## config.mk

```make
export PLATFORM = asap7
export DESIGN_NAME = array_masked_clr_ext
export DESIGN_NICKNAME = d
export VERILOG_FILES = /design/src/rtl/array_masked_clr_ext.sv
export SDC_FILE = /design/constraint.sdc
export NUM_CORES = 1
export LEC_CHECK = 0
export BUFFER_PORTS_ARGS = -buffer_cell BUFx2_ASAP7_75t_R
export CORE_MARGIN = 2.5
export CORE_UTILIZATION = 40
export CORNER = BC
export CTS_CLUSTER_DIAMETER = 50
export DETAILED_ROUTE_END_ITERATION = 16
export PLACE_DENSITY_LB_ADDON = 0.25
export SYNTH_ARGS = -nofsm -noshare
export SYNTH_HDL_FRONTEND = slang
export SYNTH_SLANG_ARGS = --single-unit
```

## constraint.sdc

```tcl
# times in ps, capacitances in fF
create_clock -name RW0_clk -period 660 [get_ports RW0_clk]
set_input_delay 165 -clock RW0_clk [delete_from_list [all_inputs] [get_ports RW0_clk]]
set_output_delay 165 -clock RW0_clk [all_outputs]
set_load 5 [all_outputs]
```

## src/rtl/array_masked_clr_ext.sv

```systemverilog
// array_masked_clr_ext: parametrised masked single-port SRAM model with registered read path and clear engine
module array_masked_clr_ext #(
    parameter int DEPTH          = 32,
    parameter int WIDTH          = 2,
    parameter int MASK_GRAN      = 1,
    parameter int READ_LATENCY   = 1,
    parameter int CLEAR_ON_RESET = 1,
    localparam int AW = ($clog2(DEPTH) < 1) ? 1 : $clog2(DEPTH),
    localparam int ML = WIDTH / MASK_GRAN
) (
    input  logic             RW0_clk,
    input  logic             RW0_reset,
    input  logic [AW-1:0]    RW0_addr,
    input  logic             RW0_en,
    input  logic             RW0_wmode,
    input  logic [ML-1:0]    RW0_wmask,
    input  logic [WIDTH-1:0] RW0_wdata,
    input  logic             RW0_clear,
    output logic             RW0_ready,
    output logic [WIDTH-1:0] RW0_rdata,
    output logic             RW0_rvalid
);
    if (DEPTH < 2) begin : g_depth_err
        $error("array_masked_clr_ext: DEPTH must be at least 2");
    end
    if (WIDTH % MASK_GRAN != 0) begin : g_gran_err
        $error("array_masked_clr_ext: WIDTH must be a multiple of MASK_GRAN");
    end
    if (READ_LATENCY != 1 && READ_LATENCY != 2) begin : g_lat_err
        $error("array_masked_clr_ext: READ_LATENCY must be 1 or 2");
    end

    typedef enum logic {CLEAR, READY} state_t;

    localparam logic [AW:0]   DEPTH_W = (AW + 1)'(DEPTH);
    localparam logic [AW-1:0] LAST    = AW'(DEPTH - 1);

    state_t           state;
    logic [AW-1:0]    cnt;
    logic [WIDTH-1:0] ram [DEPTH];
    logic [WIDTH-1:0] bmask;
    logic [WIDTH-1:0] rd_word;
    logic [WIDTH-1:0] s1_data;
    logic [WIDTH-1:0] out_data;
    logic             in_rng;
    logic             acc;
    logic             rd_acc;
    logic             s1_valid;
    logic             out_valid;

    assign RW0_ready = state == READY;
    assign in_rng    = {1'b0, RW0_addr} < DEPTH_W;
    assign acc       = RW0_en && RW0_ready;
    assign rd_acc    = acc && !RW0_wmode;
    assign rd_word   = in_rng ? ram[RW0_addr] : '0;
    assign out_valid = READ_LATENCY == 2 ? s1_valid : rd_acc;
    assign out_data  = READ_LATENCY == 2 ? s1_data : rd_word;

    // expand per-lane mask bits to a per-bit write mask
    always_comb begin
        bmask = '0;
        for (int i = 0; i < ML; i++)
            bmask[i*MASK_GRAN +: MASK_GRAN] = {MASK_GRAN{RW0_wmask[i]}};
    end

    // array: clear engine zeroes one word per cycle, otherwise masked writes merge lanes
    always_ff @(posedge RW0_clk) begin
        if (state == CLEAR)
            ram[cnt] <= '0;
        else if (acc && RW0_wmode && in_rng)
            ram[RW0_addr] <= (ram[RW0_addr] & ~bmask) | (RW0_wdata & bmask);
    end

    // control: walk cnt to DEPTH-1 while clearing, re-enter CLEAR on request
    always_ff @(posedge RW0_clk or posedge RW0_reset) begin
        if (RW0_reset) begin
            state <= CLEAR_ON_RESET != 0 ? CLEAR : READY;
            cnt   <= '0;
        end else if (state == CLEAR) begin
            state <= cnt == LAST ? READY : CLEAR;
            cnt   <= cnt == LAST ? '0 : cnt + 1'b1;
        end else if (RW0_clear) begin
            state <= CLEAR;
            cnt   <= '0;
        end
    end

    // read pipeline: rdata only updates alongside rvalid; in-flight reads survive a clear
    always_ff @(posedge RW0_clk or posedge RW0_reset) begin
        if (RW0_reset) begin
            s1_valid   <= 1'b0;
            s1_data    <= '0;
            RW0_rvalid <= 1'b0;
            RW0_rdata  <= '0;
        end else begin
            s1_valid   <= rd_acc;
            s1_data    <= rd_word;
            RW0_rvalid <= out_valid;
            if (out_valid)
                RW0_rdata <= out_data;
        end
    end
endmodule
```

## Yosys cells after proc, flatten, opt, wreduce, memory -nomap -nowiden

Memories as Yosys holds them, arrays and structs flattened.
Index checks and enable logic that the tools add are counted.
W data, S select, Z words.

| storage, ports and cells | value |
|---|---|
| bits in registers | 9 |
| bits in writable memories | 64 |
| input port bits | 14 |
| logic and storage cells | 30 |
| memories | 1 |

Memories:

| name | words | width | read ports | clocked after Yosys merged registers in | wr ports | RTL line | source |
|---|---|---|---|---|---|---|---|
| ram | 32 | 2 | 1 | 0 | 1 | 40 | `logic [WIDTH-1:0] ram [DEPTH];` |

| operators by class | value |
|---|---|
| add/sub/neg operators | 1 |
| equal/unequal tests | 2 |
| multiplexer cells | 13 |
| bitwise operators | 4 |
| reductions and logical operators | 5 |

Operators with widths:

| cell | count |
|---|---|
| $mux W5 | 4 |
| $mux W1 | 8 |
| $add A5 B1 Y5 const B | 1 |
| $eq A5 B5 Y1 const B | 1 |
| $and A2 B2 Y2 | 2 |
| $logic_and A1 B1 Y1 | 3 |
| $mux W2 | 1 |
| $ne A2 B2 Y1 const B | 1 |
| $not A2 Y2 | 1 |
| $or A2 B2 Y2 | 1 |
| $reduce_or A2 Y1 | 1 |
| $logic_not A1 Y1 | 1 |

## Depth between registers and ports, before layout

Gate-level depths: netlist of run 1.

| logic depth | value |
|---|---|
| word-level depth | 7 |
| gate-level depth with buffers | 10 |

## Worst setup path before layout of run 1

OpenSTA, ideal clock, no wires.

| timing path | value |
|---|---|
| path type | input to register |
| start | input RW0_addr[1] |
| end | memory ram[25][0] |
| setup time | 10.1 ps |
| data arrival time | 341.9 ps |
| slack | 308.0 ps |
| cell stages on the path | 9 |
| path buffers | 3 |
| cell sequence | BUFx6f INVx5 BUFx6f NAND2x1 AO33x2 OA211x2 OR4x2 BUFx6f OA211x2 |

| between the ends | value |
|---|---|
| word-level cells in the longest chain between the ends | 4 |

Ends and longest elaborated chain:

| what | RTL line | source |
|---|---|---|
| from (decl) | 13 | `input logic [AW-1:0] RW0_addr,` |
| $mem_v2 Z32 W2 | n/a |  |
| $and A2 B2 Y2 | 71 | `ram[RW0_addr] <= (ram[RW0_addr] & ~bmask) \| (RW0_wdata & bmask);` |
| $or A2 B2 Y2 | 71 |  |
| $mux W2 (no line) | n/a |  |
| to (decl) | 40 |  |

Parallel ways exist; a longest one is shown, timed or not.

## Worst setup path after layout of run 1

| timing path | value |
|---|---|
| start | input RW0_addr[1] |
| end | memory ram[13][1] |

The elaborated chain is that of the path after synthesis.

==> impl_metrics.py, run 1 <==
metrics = {
    "grt": {
        "grt_pass1_wl_um": 2520,
        "grt_pass1_vias": 4743,
        "grt_usage": 0.0577,
        "grt_max_degree": 36,
        "grt_overflow": 0,
    },
    "drt": {
        "drt_iter0_markers": 183,
        "ant_nets": 0,
        "vias_per_cell": 8.06,
        "wire_per_inst_um": 2.45,
        "wl_um": 1640,
        "route.m3.wl_um": 786,
        "m2_length_um": 689,
        "wl_m4_um": 133,
        "drt_pass1_iterations": 4,
        "drc_errors": 0,
        "vias": 5397,
    },
    "critical_path": {
        "cp-end-kind": "register",
        "worst-path-max-fanout": 35,
        "critical_path_class": "input port to register",
        "arrival_ps": 515,
        "startpoint": "RW0_addr[1]",
        "startpoint_type": "input port",
        "cp_top_family": "compound AO/OA/AOI/OAI gates",
        "required_ps": 706,
        "path_common_cell": "OA211x2",
        "cp_num_buf_inv": 2,
        "slowest_delay_ps": 70,
        "slowest_stage": "AND4x1",
        "cp_cell_sequence": "BUFx2, INVx5, OA211x2, OR3x1, AO21x1, AND4x1, OA211x2",
        "r2r_start": "RW0_ready",
    },
    "job": {
        "max_cap_viol_count": 0,
    },
    "synth": {
        "yosysTopAreaCell": "DFFHQNx1",
        "synth_cells": 577,
        "synth_common_cells": "OR2x2, NAND2x1, DFFHQNx1",
        "synth_compound_area_frac": 0.224,
        "avgSynthCellArea_um2": 0.123,
        "synth_top_flop_cell": "DFFHQNx1",
        "synthXorXnorAreaFrac": 0.00454,
        "synth_cell_types": 30,
        "synth_area_leaders": "DFFHQNx1, OR2x2, NAND2x1, OA211x2, DFFASRHQNx1",
        "yosysSeqAreaShare": 0.312,
        "syn_area_um2": 70.7,
        "synth_comb_area_leader": "simple AND/OR/NAND/NOR gates",
        "yosysWarnings": 1,
        "synthSimpleGateAreaFrac": 0.381,
        "ys_async_sr_fraction": 0.123,
        "synth_seq_cells": 73,
        "synthAdderAreaFrac": 0,
        "synth_top_area_frac": 0.264,
        "synthMostInstantiatedCell": "OR2x2",
    },
    "worst_hold_path": {
        "hold_start": "ram[14][1]",
        "hold_path.class": "register to register",
    },
    "floorplanning": {
        "pin_count": 18,
        "coreArea_um2": 171,
        "die_area_um2": 335,
        "die_h_um": 18.3,
        "rows": 48,
        "start_util": 0.412,
        "die_x_um": 18.3,
    },
    "clock_tree": {
        "hold_buffers": 0,
        "htreeDepth": 3,
        "cts_root_buf": "BUFx4",
        "postCtsSetupBuffers": 0,
        "clk_pin_slew_ps": 16,
        "cts_tree": "built",
        "clk_latency_ps": 48,
        "cts_made_buffers": 9,
        "ctsResizeCount": 0,
        "cts_buffer_depth": 2,
        "numClockSinks": 73,
    },
    "timing": {
        "worstMarginPinSlew_ps": 175,
        "max_freq_ghz": 2.13,
        "hold_viol": 0,
        "min_period_ps": 470,
        "finClkSkew_ps": 3.23,
        "slew_viol_final": 0,
        "fin_tns_setup_ps": 0,
        "timing.final.crit_share": 0.712,
        "rsz0062_at_grt": "false",
        "relSlewSlack": 0.455,
        "setup_violations": 0,
    },
    "place": {
        "port_buffers": 17,
        "gp_congestion": 0.573,
        "place_hpwl_um": 1070,
    },
    "status": {
        "status": "completed",
    },
    "cells_and_area": {
        "n_antenna_cell": 0,
        "syn2layout_area_growth_pct": 2.93,
        "fillers": 850,
        "drive_gt1_frac": 0.437,
        "fin_nets": 584,
    },
    "pwr": {
        "power_uw": 1020,
        "p_per_area_mw_per_mm2": 14000,
        "cellLeakagePower_uw": 0.0468,
        "ir_drop_mv": 2.98,
    },
}
[path summary, 6_finish.rpt]
kind | cells after the start | to | slack (ps)
worst max-delay path | 7 | ram[13][1] | 190
worst min-delay path | 2 | ram[14][1] | 48
worst max register to register | 5 | ram[30][1] | 326
worst min register to register | 2 | ram[14][1] | 48
max in group asynchronous | 2 | RW0_rvalid | 522
min in group asynchronous | 2 | cnt[0] | 127
[registers in the layout, summed over array words and instances (netlist names)]
name and flops:
cnt 5, RW0_ready 1, RW0_rdata 2, ram 64
RW0_rvalid 1
[worst min-delay path: stages (launching register included)]
cell      delay [ps]
DFFHQNx1          40
AOI21x1            9
OA21x2            11
[layout by cell type (no fill, tap or decap), types with 3 or more instances in the layout]
master	instances
OAI21x1	5
OR4x2	8
AO33x2	11
AO32x1	3
OR3x1	8
BUFx4	9
DFFASRHQNx1	9
OA211x2	55
BUFx2	21
OR5x1	3
AND4x1	6
NAND2x1	98
OR2x2	108
DFFHQNx1	64
NOR2x1	4
AND5x1	21
AOI21x1	29
OR4x1	25
INVx1	24
AO21x1	10
TIEHIx1	9
AND3x1	3
OA21x2	22
AND2x2	8
[metrics by stage]
| step | hold slack, ps | util | worst slack [ps] | area, um^2 | instances |
|---|---|---|---|---|---|
| 2_1_floorplan | 45.6 | - | 308 | 71.0 | 585 |
| 3_3_place_gp | 47.1 | 0.413 | 168 | 70.8 | 653 |
| 3_5_place_dp | 47.6 | 0.414 | 165 | 71.0 | 654 |
| 4_1_cts | 47.9 | 0.423 | 220 | 72.5 | 669 |
| 5_1_grt | 49.0 | 0.424 | 187 | 72.8 | 670 |
| 6_report | 47.9 | 0.424 | 190 | 72.8 | 670 |
[report_power, final]
group	internal [uW]	switching, uW
combinational	253	241
clock	47.4	57.4
sequential	330	92.4
total	630	391
[cells by family after synthesis]
group	after synthesis
simple gates	292
compound gates	138
flops	73
buf+inv	71
xor+xnor	2
other cells	1
[layer usage]
metal | vias up | track usage | part of all wire
M1 | 2033 | - | -
M2 | 3003 | 0.137 | 0.42
M3 | 326 | 0.113 | 0.48
M4 | 35 | 0.0179 | 0.081
M5 | 0 | 0.0114 | 0.019
M6 | 0 | 0 | 0
M7 | - | 0 | 0
[final cells by class]
cell class,instances,area [um^2],share of cell area
clock buffer,15,1.44,0.0198
inverter,26,1.24,0.0170
multi-input combinational,432,43.1,0.592
sequential,73,22.1,0.303
tap,96,2.80,0.0385
tie,9,0.394,0.00541
timing repair buffer,19,1.71,0.0234
Power figures use the tool's default switching activity.
==> inputs of run 2 (changes only) <==
==> constraint.sdc (replaced) <==
# times in ps, capacitances in fF
create_clock -name RW0_clk -period 474 [get_ports RW0_clk]
set_input_delay 118.5 -clock RW0_clk [delete_from_list [all_inputs] [get_ports RW0_clk]]
set_output_delay 118.5 -clock RW0_clk [all_outputs]
set_load 5 [all_outputs]
==> run 2 against run 1 <==
Clock power grew 77%; cell area rose by 0.68%; sequential power is 37% higher; clock skew is 0.43 ps higher; critical path type unchanged; global-route usage up 0.12 points; flip-flop and latch count stayed put; critical endpoint is now ram[30][1]; sequential share of layout area shrank 0.21 points; register-to-register slack lost 190 ps; cell count grew 0.30%; hold slack got worse by 0.44 ps; highest routed layer unchanged; critical path depth rose by 1; largest cell class unchanged.
==> impl_metrics.py, run 2 (synthesis results as in run 1) <==
metrics = {
    "status": {
        "status": "completed",
    },
    "critical_path": {
        "cp_cell_sequence": "BUFx2, INVx5, OA211x2, OR3x1, AO21x1, AND4x1, BUFx3, OA211x2",
        "r2r_start": "RW0_ready",
        "startpoint_type": "input port",
        "critical_path_class": "input port to register",
        "reg2reg_depth": 5,
        "r2r_end": "ram[18][1]",
        "crit_end": "ram[30][1]",
        "cp.depth": 8,
        "slowest_delay_ps": 43,
        "r2r_setup_slack_ps": 141,
        "required_ps": 519,
        "path_common_cell": "OA211x2",
        "slowest_stage": "OA211x2",
        "cp-end-kind": "register",
        "worst-path-max-fanout": 34,
        "cp_num_buf_inv": 3,
        "startpoint": "RW0_addr[1]",
        "arrival_ps": 385,
        "cp_top_family": "buffers and inverters",
    },
    "timing": {
        "max_freq_ghz": 2.94,
        "relSlewSlack": 0.527,
        "slew_viol_final": 0,
        "worstMarginPinSlew_ps": 151,
        "min_period_ps": 340,
        "hold_ws_ps": 47.4,
        "timing.final.crit_share": 0.718,
        "setup_violations": 0,
        "rsz0062_at_grt": "false",
        "fin_tns_setup_ps": 0,
        "finClkSkew_ps": 3.66,
        "hold_viol": 0,
    },
    "grt": {
        "grt_usage": 0.0589,
        "grt_max_degree": 35,
        "grt_overflow": 0,
        "grt_pass1_vias": 4812,
        "grt_pass1_wl_um": 2580,
    },
    "floorplanning": {
        "pin_count": 18,
        "die_h_um": 18.3,
        "die_x_um": 18.3,
        "rows": 48,
        "start_util": 0.412,
        "die_area_um2": 335,
        "coreArea_um2": 171,
    },
    "cells_and_area": {
        "n_antenna_cell": 0,
        "final_common_cell": "OR2x2",
        "final_cell_mix": "OR2x2, NAND2x1, DFFHQNx1, OA211x2, AOI21x1",
        "fin_nets": 585,
        "largest_register_ffs": 64,
        "reg.largest.list": "ram (64), cnt (5), RW0_rdata (2)",
        "utilization": 0.427,
        "syn2layout_area_growth_pct": 3.63,
        "largest_register": "ram",
        "drive_gt1_frac": 0.438,
        "finalInstanceArea_um2": 73.2,
    },
    "clock_tree": {
        "cts_buffer_depth": 2,
        "cts_made_buffers": 9,
        "hold_buffers": 0,
        "numClockSinks": 73,
        "clk_pin_slew_ps": 18,
        "postCtsSetupBuffers": 0,
        "clk_latency_ps": 48,
        "cts_tree": "built",
        "ctsResizeCount": 0,
        "htreeDepth": 3,
        "cts_root_buf": "BUFx4",
    },
    "drt": {
        "ant_nets": 0,
        "wl_um": 1670,
        "wire_per_inst_um": 2.48,
        "drc_errors": 0,
        "drt_pass1_iterations": 4,
        "vias": 5311,
        "drt_iter0_markers": 143,
        "vias_per_cell": 7.90,
    },
    "place": {
        "port_buffers": 17,
        "place_hpwl_um": 1080,
        "gp_congestion": 0.545,
        "postPlaceCellArea_um2": 71.3,
    },
    "pwr": {
        "switching_power_uw": 544,
        "cellLeakagePower_uw": 0.0473,
        "clock_power_share": 0.128,
        "p_per_area_mw_per_mm2": 19800,
        "p_int_uw": 905,
        "ir_drop_mv": 4.08,
        "pwr-share-comb": 0.471,
        "seqPwrFrac": 0.400,
        "p_sw_frac": 0.375,
    },
    "worst_hold_path": {
        "hold_path.class": "register to register",
    },
    "job": {
        "max_cap_viol_count": 0,
    },
}
## run 2: cell count changes in the layout (fill, tap and decap cells not counted)
cell,change
BUFx6f,+1
INVx1,+1
BUFx12f,-1
BUFx2,-3
BUFx3,+1
BUFx12,+3
## run 2: final cells by class
class	count	area [um^2]
Clock buffer	15	1.92
Clock inverter	1	0.0437
Fill cell	911	98.2
Inverter	26	1.24
Multi-Input combinational cell	432	43.1
Sequential cell	73	22.1
Tap cell	96	2.80
Tie cell	9	0.394
Timing Repair Buffer	20	1.68
## run 2: worst reg2reg max path: cells and delay by family (launching register included)
family / cells / stage delay, ps
AND/OR/NAND/NOR: 3 / 150
flip-flops: 1 / 84
AO/OA/AOI/OAI: 2 / 97
## run 2: stage by stage
step	setup slack, ps	instances	total power [uW]
CTS	142	672	1450
finish	134	672	1450
detailed placement	86.2	656	1260
global route	131	672	1490
global placement	86.6	655	1260
floorplan	169	585	1220
## run 2: routing by layer
layer,routed length [um],track usage
M7,0,0
M6,0,0
M5,25,0.0114
M4,155,0.0191
M3,821,0.119
M2,664,0.135
## run 2: how the worst min path moves through the flow
stage                     cells past startpoint  slack (ps)        from         end
final                                         2          47  ram[29][1]  ram[29][1]
after global routing                          2          49  ram[21][1]  ram[21][1]
after CTS                                     2          48  ram[29][1]  ram[29][1]
after detailed placement                      2          47  ram[29][1]  ram[29][1]
after global placement                        2          47  ram[29][1]  ram[29][1]
after floorplan                               2          46  ram[15][1]  ram[15][1]
## run 2: power groups by stage
stage                     Clock, uW  Combinational (uW)  Sequential (uW)
after CTS                       187                 677              581
after floorplan                   0                 659              564
after detailed placement          0                 675              590
final                           186                 683              580
after global routing            194                 708              588
after global placement            0                 667              589
==> inputs of run 3 (changes only) <==
==> constraint.sdc (replaced) <==
# times in ps, capacitances in fF
create_clock -name RW0_clk -period 330 [get_ports RW0_clk]
set_input_delay 82.5 -clock RW0_clk [delete_from_list [all_inputs] [get_ports RW0_clk]]
set_output_delay 82.5 -clock RW0_clk [all_outputs]
set_load 5 [all_outputs]
==> run 3 against run 2 <==
Critical path depth fell by 1; die area did not move; global-route usage barely moved; first-iteration DRC count rose by 8.4%; hold slack got worse by 2.1 ps; utilization rose by 0.38 points; sequential power rose by 43%; critical endpoint is now ram[25][1].
==> impl_metrics.py, run 3 (synthesis results as in run 1) <==
metrics = {
    "status": {
        "status": "completed",
    },
    "cells_and_area": {
        "fin_cells": 685,
        "final_common_cell": "OR2x2",
        "largest_register": "ram",
        "fin_nets": 599,
        "largest_register_ffs": 64,
        "syn2layout_area_growth_pct": 4.56,
        "reg.largest.list": "ram (64), cnt (5), RW0_rdata (2)",
        "final_cell_mix": "OR2x2, NAND2x1, DFFHQNx1, OA211x2, AOI21x1",
        "drive_gt1_frac": 0.452,
        "n_antenna_cell": 0,
        "utilization": 0.431,
        "finalInstanceArea_um2": 73.9,
    },
    "pwr": {
        "p_per_area_mw_per_mm2": 27800,
        "cellLeakagePower_uw": 0.0479,
        "ir_drop_mv": 5.19,
    },
    "clock_tree": {
        "numClockSinks": 73,
        "cts_root_buf": "BUFx4",
        "ctsResizeCount": 0,
        "clk_latency_ps": 47,
        "cts_made_buffers": 9,
        "clk_pin_slew_ps": 16,
        "hold_buffers": 0,
        "cts_buffer_depth": 2,
        "postCtsSetupBuffers": 0,
        "cts_tree": "built",
        "htreeDepth": 3,
    },
    "drt": {
        "route.m3.wl_um": 787,
        "wl_um": 1670,
        "drt_iter0_markers": 155,
        "vias": 5382,
        "drt_pass1_iterations": 4,
        "vias_per_cell": 7.86,
        "drc_errors": 0,
        "wire_per_inst_um": 2.44,
        "m2_length_um": 708,
        "wl_m4_um": 128,
        "ant_nets": 0,
    },
    "grt": {
        "grt_pass1_vias": 4764,
        "grt_overflow": 0,
        "grt_max_degree": 35,
        "grt_pass1_wl_um": 2570,
        "grt_usage": 0.0590,
    },
    "timing": {
        "max_freq_ghz": 3.92,
        "setup_violations": 0,
        "hold_viol": 0,
        "setup_slack_ps": 75.0,
        "worstMarginPinSlew_ps": 127,
        "rsz0062_at_grt": "false",
        "relSlewSlack": 0.604,
        "fin_tns_setup_ps": 0,
        "min_period_ps": 255,
        "slew_viol_final": 0,
        "timing.final.crit_share": 0.773,
        "finClkSkew_ps": 2.92,
    },
    "critical_path": {
        "worst-path-max-fanout": 18,
        "arrival_ps": 299,
        "critical_path_class": "input port to register",
        "r2r_end": "ram[25][1]",
        "crit_end": "ram[25][1]",
        "startpoint_type": "input port",
        "startpoint": "RW0_en",
        "r2r_setup_slack_ps": 77,
        "required_ps": 374,
        "r2r_start": "RW0_ready",
        "cp-end-kind": "register",
        "reg2reg_depth": 5,
    },
    "worst_hold_path": {
        "hold_path.class": "input port to async pin",
    },
    "floorplanning": {
        "start_util": 0.412,
        "die_x_um": 18.3,
        "coreArea_um2": 171,
        "die_h_um": 18.3,
        "die_area_um2": 335,
        "rows": 48,
        "pin_count": 18,
    },
    "job": {
        "max_cap_viol_count": 0,
    },
    "place": {
        "gp_congestion": 0.578,
        "dp.cells": 670,
        "port_buffers": 17,
        "postPlaceCellArea_um2": 72.5,
        "place_ws_ps": 24.8,
        "place_hpwl_um": 1100,
    },
}
run 3: cell types whose count changed in the layout (fill, tap and decap cells not counted):
cell    delta
BUFx10     -1
BUFx12     -3
BUFx2      +4
BUFx3     +13
BUFx4f     -1
BUFx6f     +2
INVx1      -1
run 3: final cells by class:
cell class | instances | area, um^2
timing repair buffer | 34 | 2.90
sequential | 73 | 22.1
multi-input combinational | 432 | 43.1
fill | 862 | 97.6
tap | 96 | 2.80
tie | 9 | 0.394
inverter | 26 | 1.24
clock buffer | 15 | 1.40
run 3: per-stage QoR:
stage               hold WS (ps)  power (uW)
finish                      45.4        2050
global route                43.3        2110
CTS                         43.5        2050
detailed placement          47.4        1850
global placement            47.1        1840
floorplan                   45.6        1760
run 3: how the worst min path moves through the flow:
stage | endpoint | from | slack [ps] | cells past startpoint
final | cnt[1] | RW0_reset | 45 | 2
after detailed placement | ram[6][1] | ram[6][1] | 47 | 2
after global routing | RW0_ready | RW0_clear | 43 | 2
after CTS | RW0_ready | RW0_clear | 43 | 2
after global placement | ram[14][1] | ram[14][1] | 47 | 2
after floorplan | ram[15][1] | ram[15][1] | 46 | 2
run 3: report_power, final:
part	total [uW]	internal, uW	leakage, uW	switching, uW
Sequential	832	660	0.0106	173
Combinational	1020	525	0.0363	490
Clock	205	91.6	0.000989	114
run 3: routing by layer:
metal,track usage,part of all wire
M7,0,0
M6,0,0
M5,0.0172,0.027
M4,0.0151,0.077
M3,0.114,0.47
M2,0.140,0.42
run 3: worst max-delay path: stages:
cell and delay [ps]:
BUFx2 15, INVx1 10, OR3x1 34, AO21x1 55, OR4x1 52, OR2x2 21
OA211x2 26
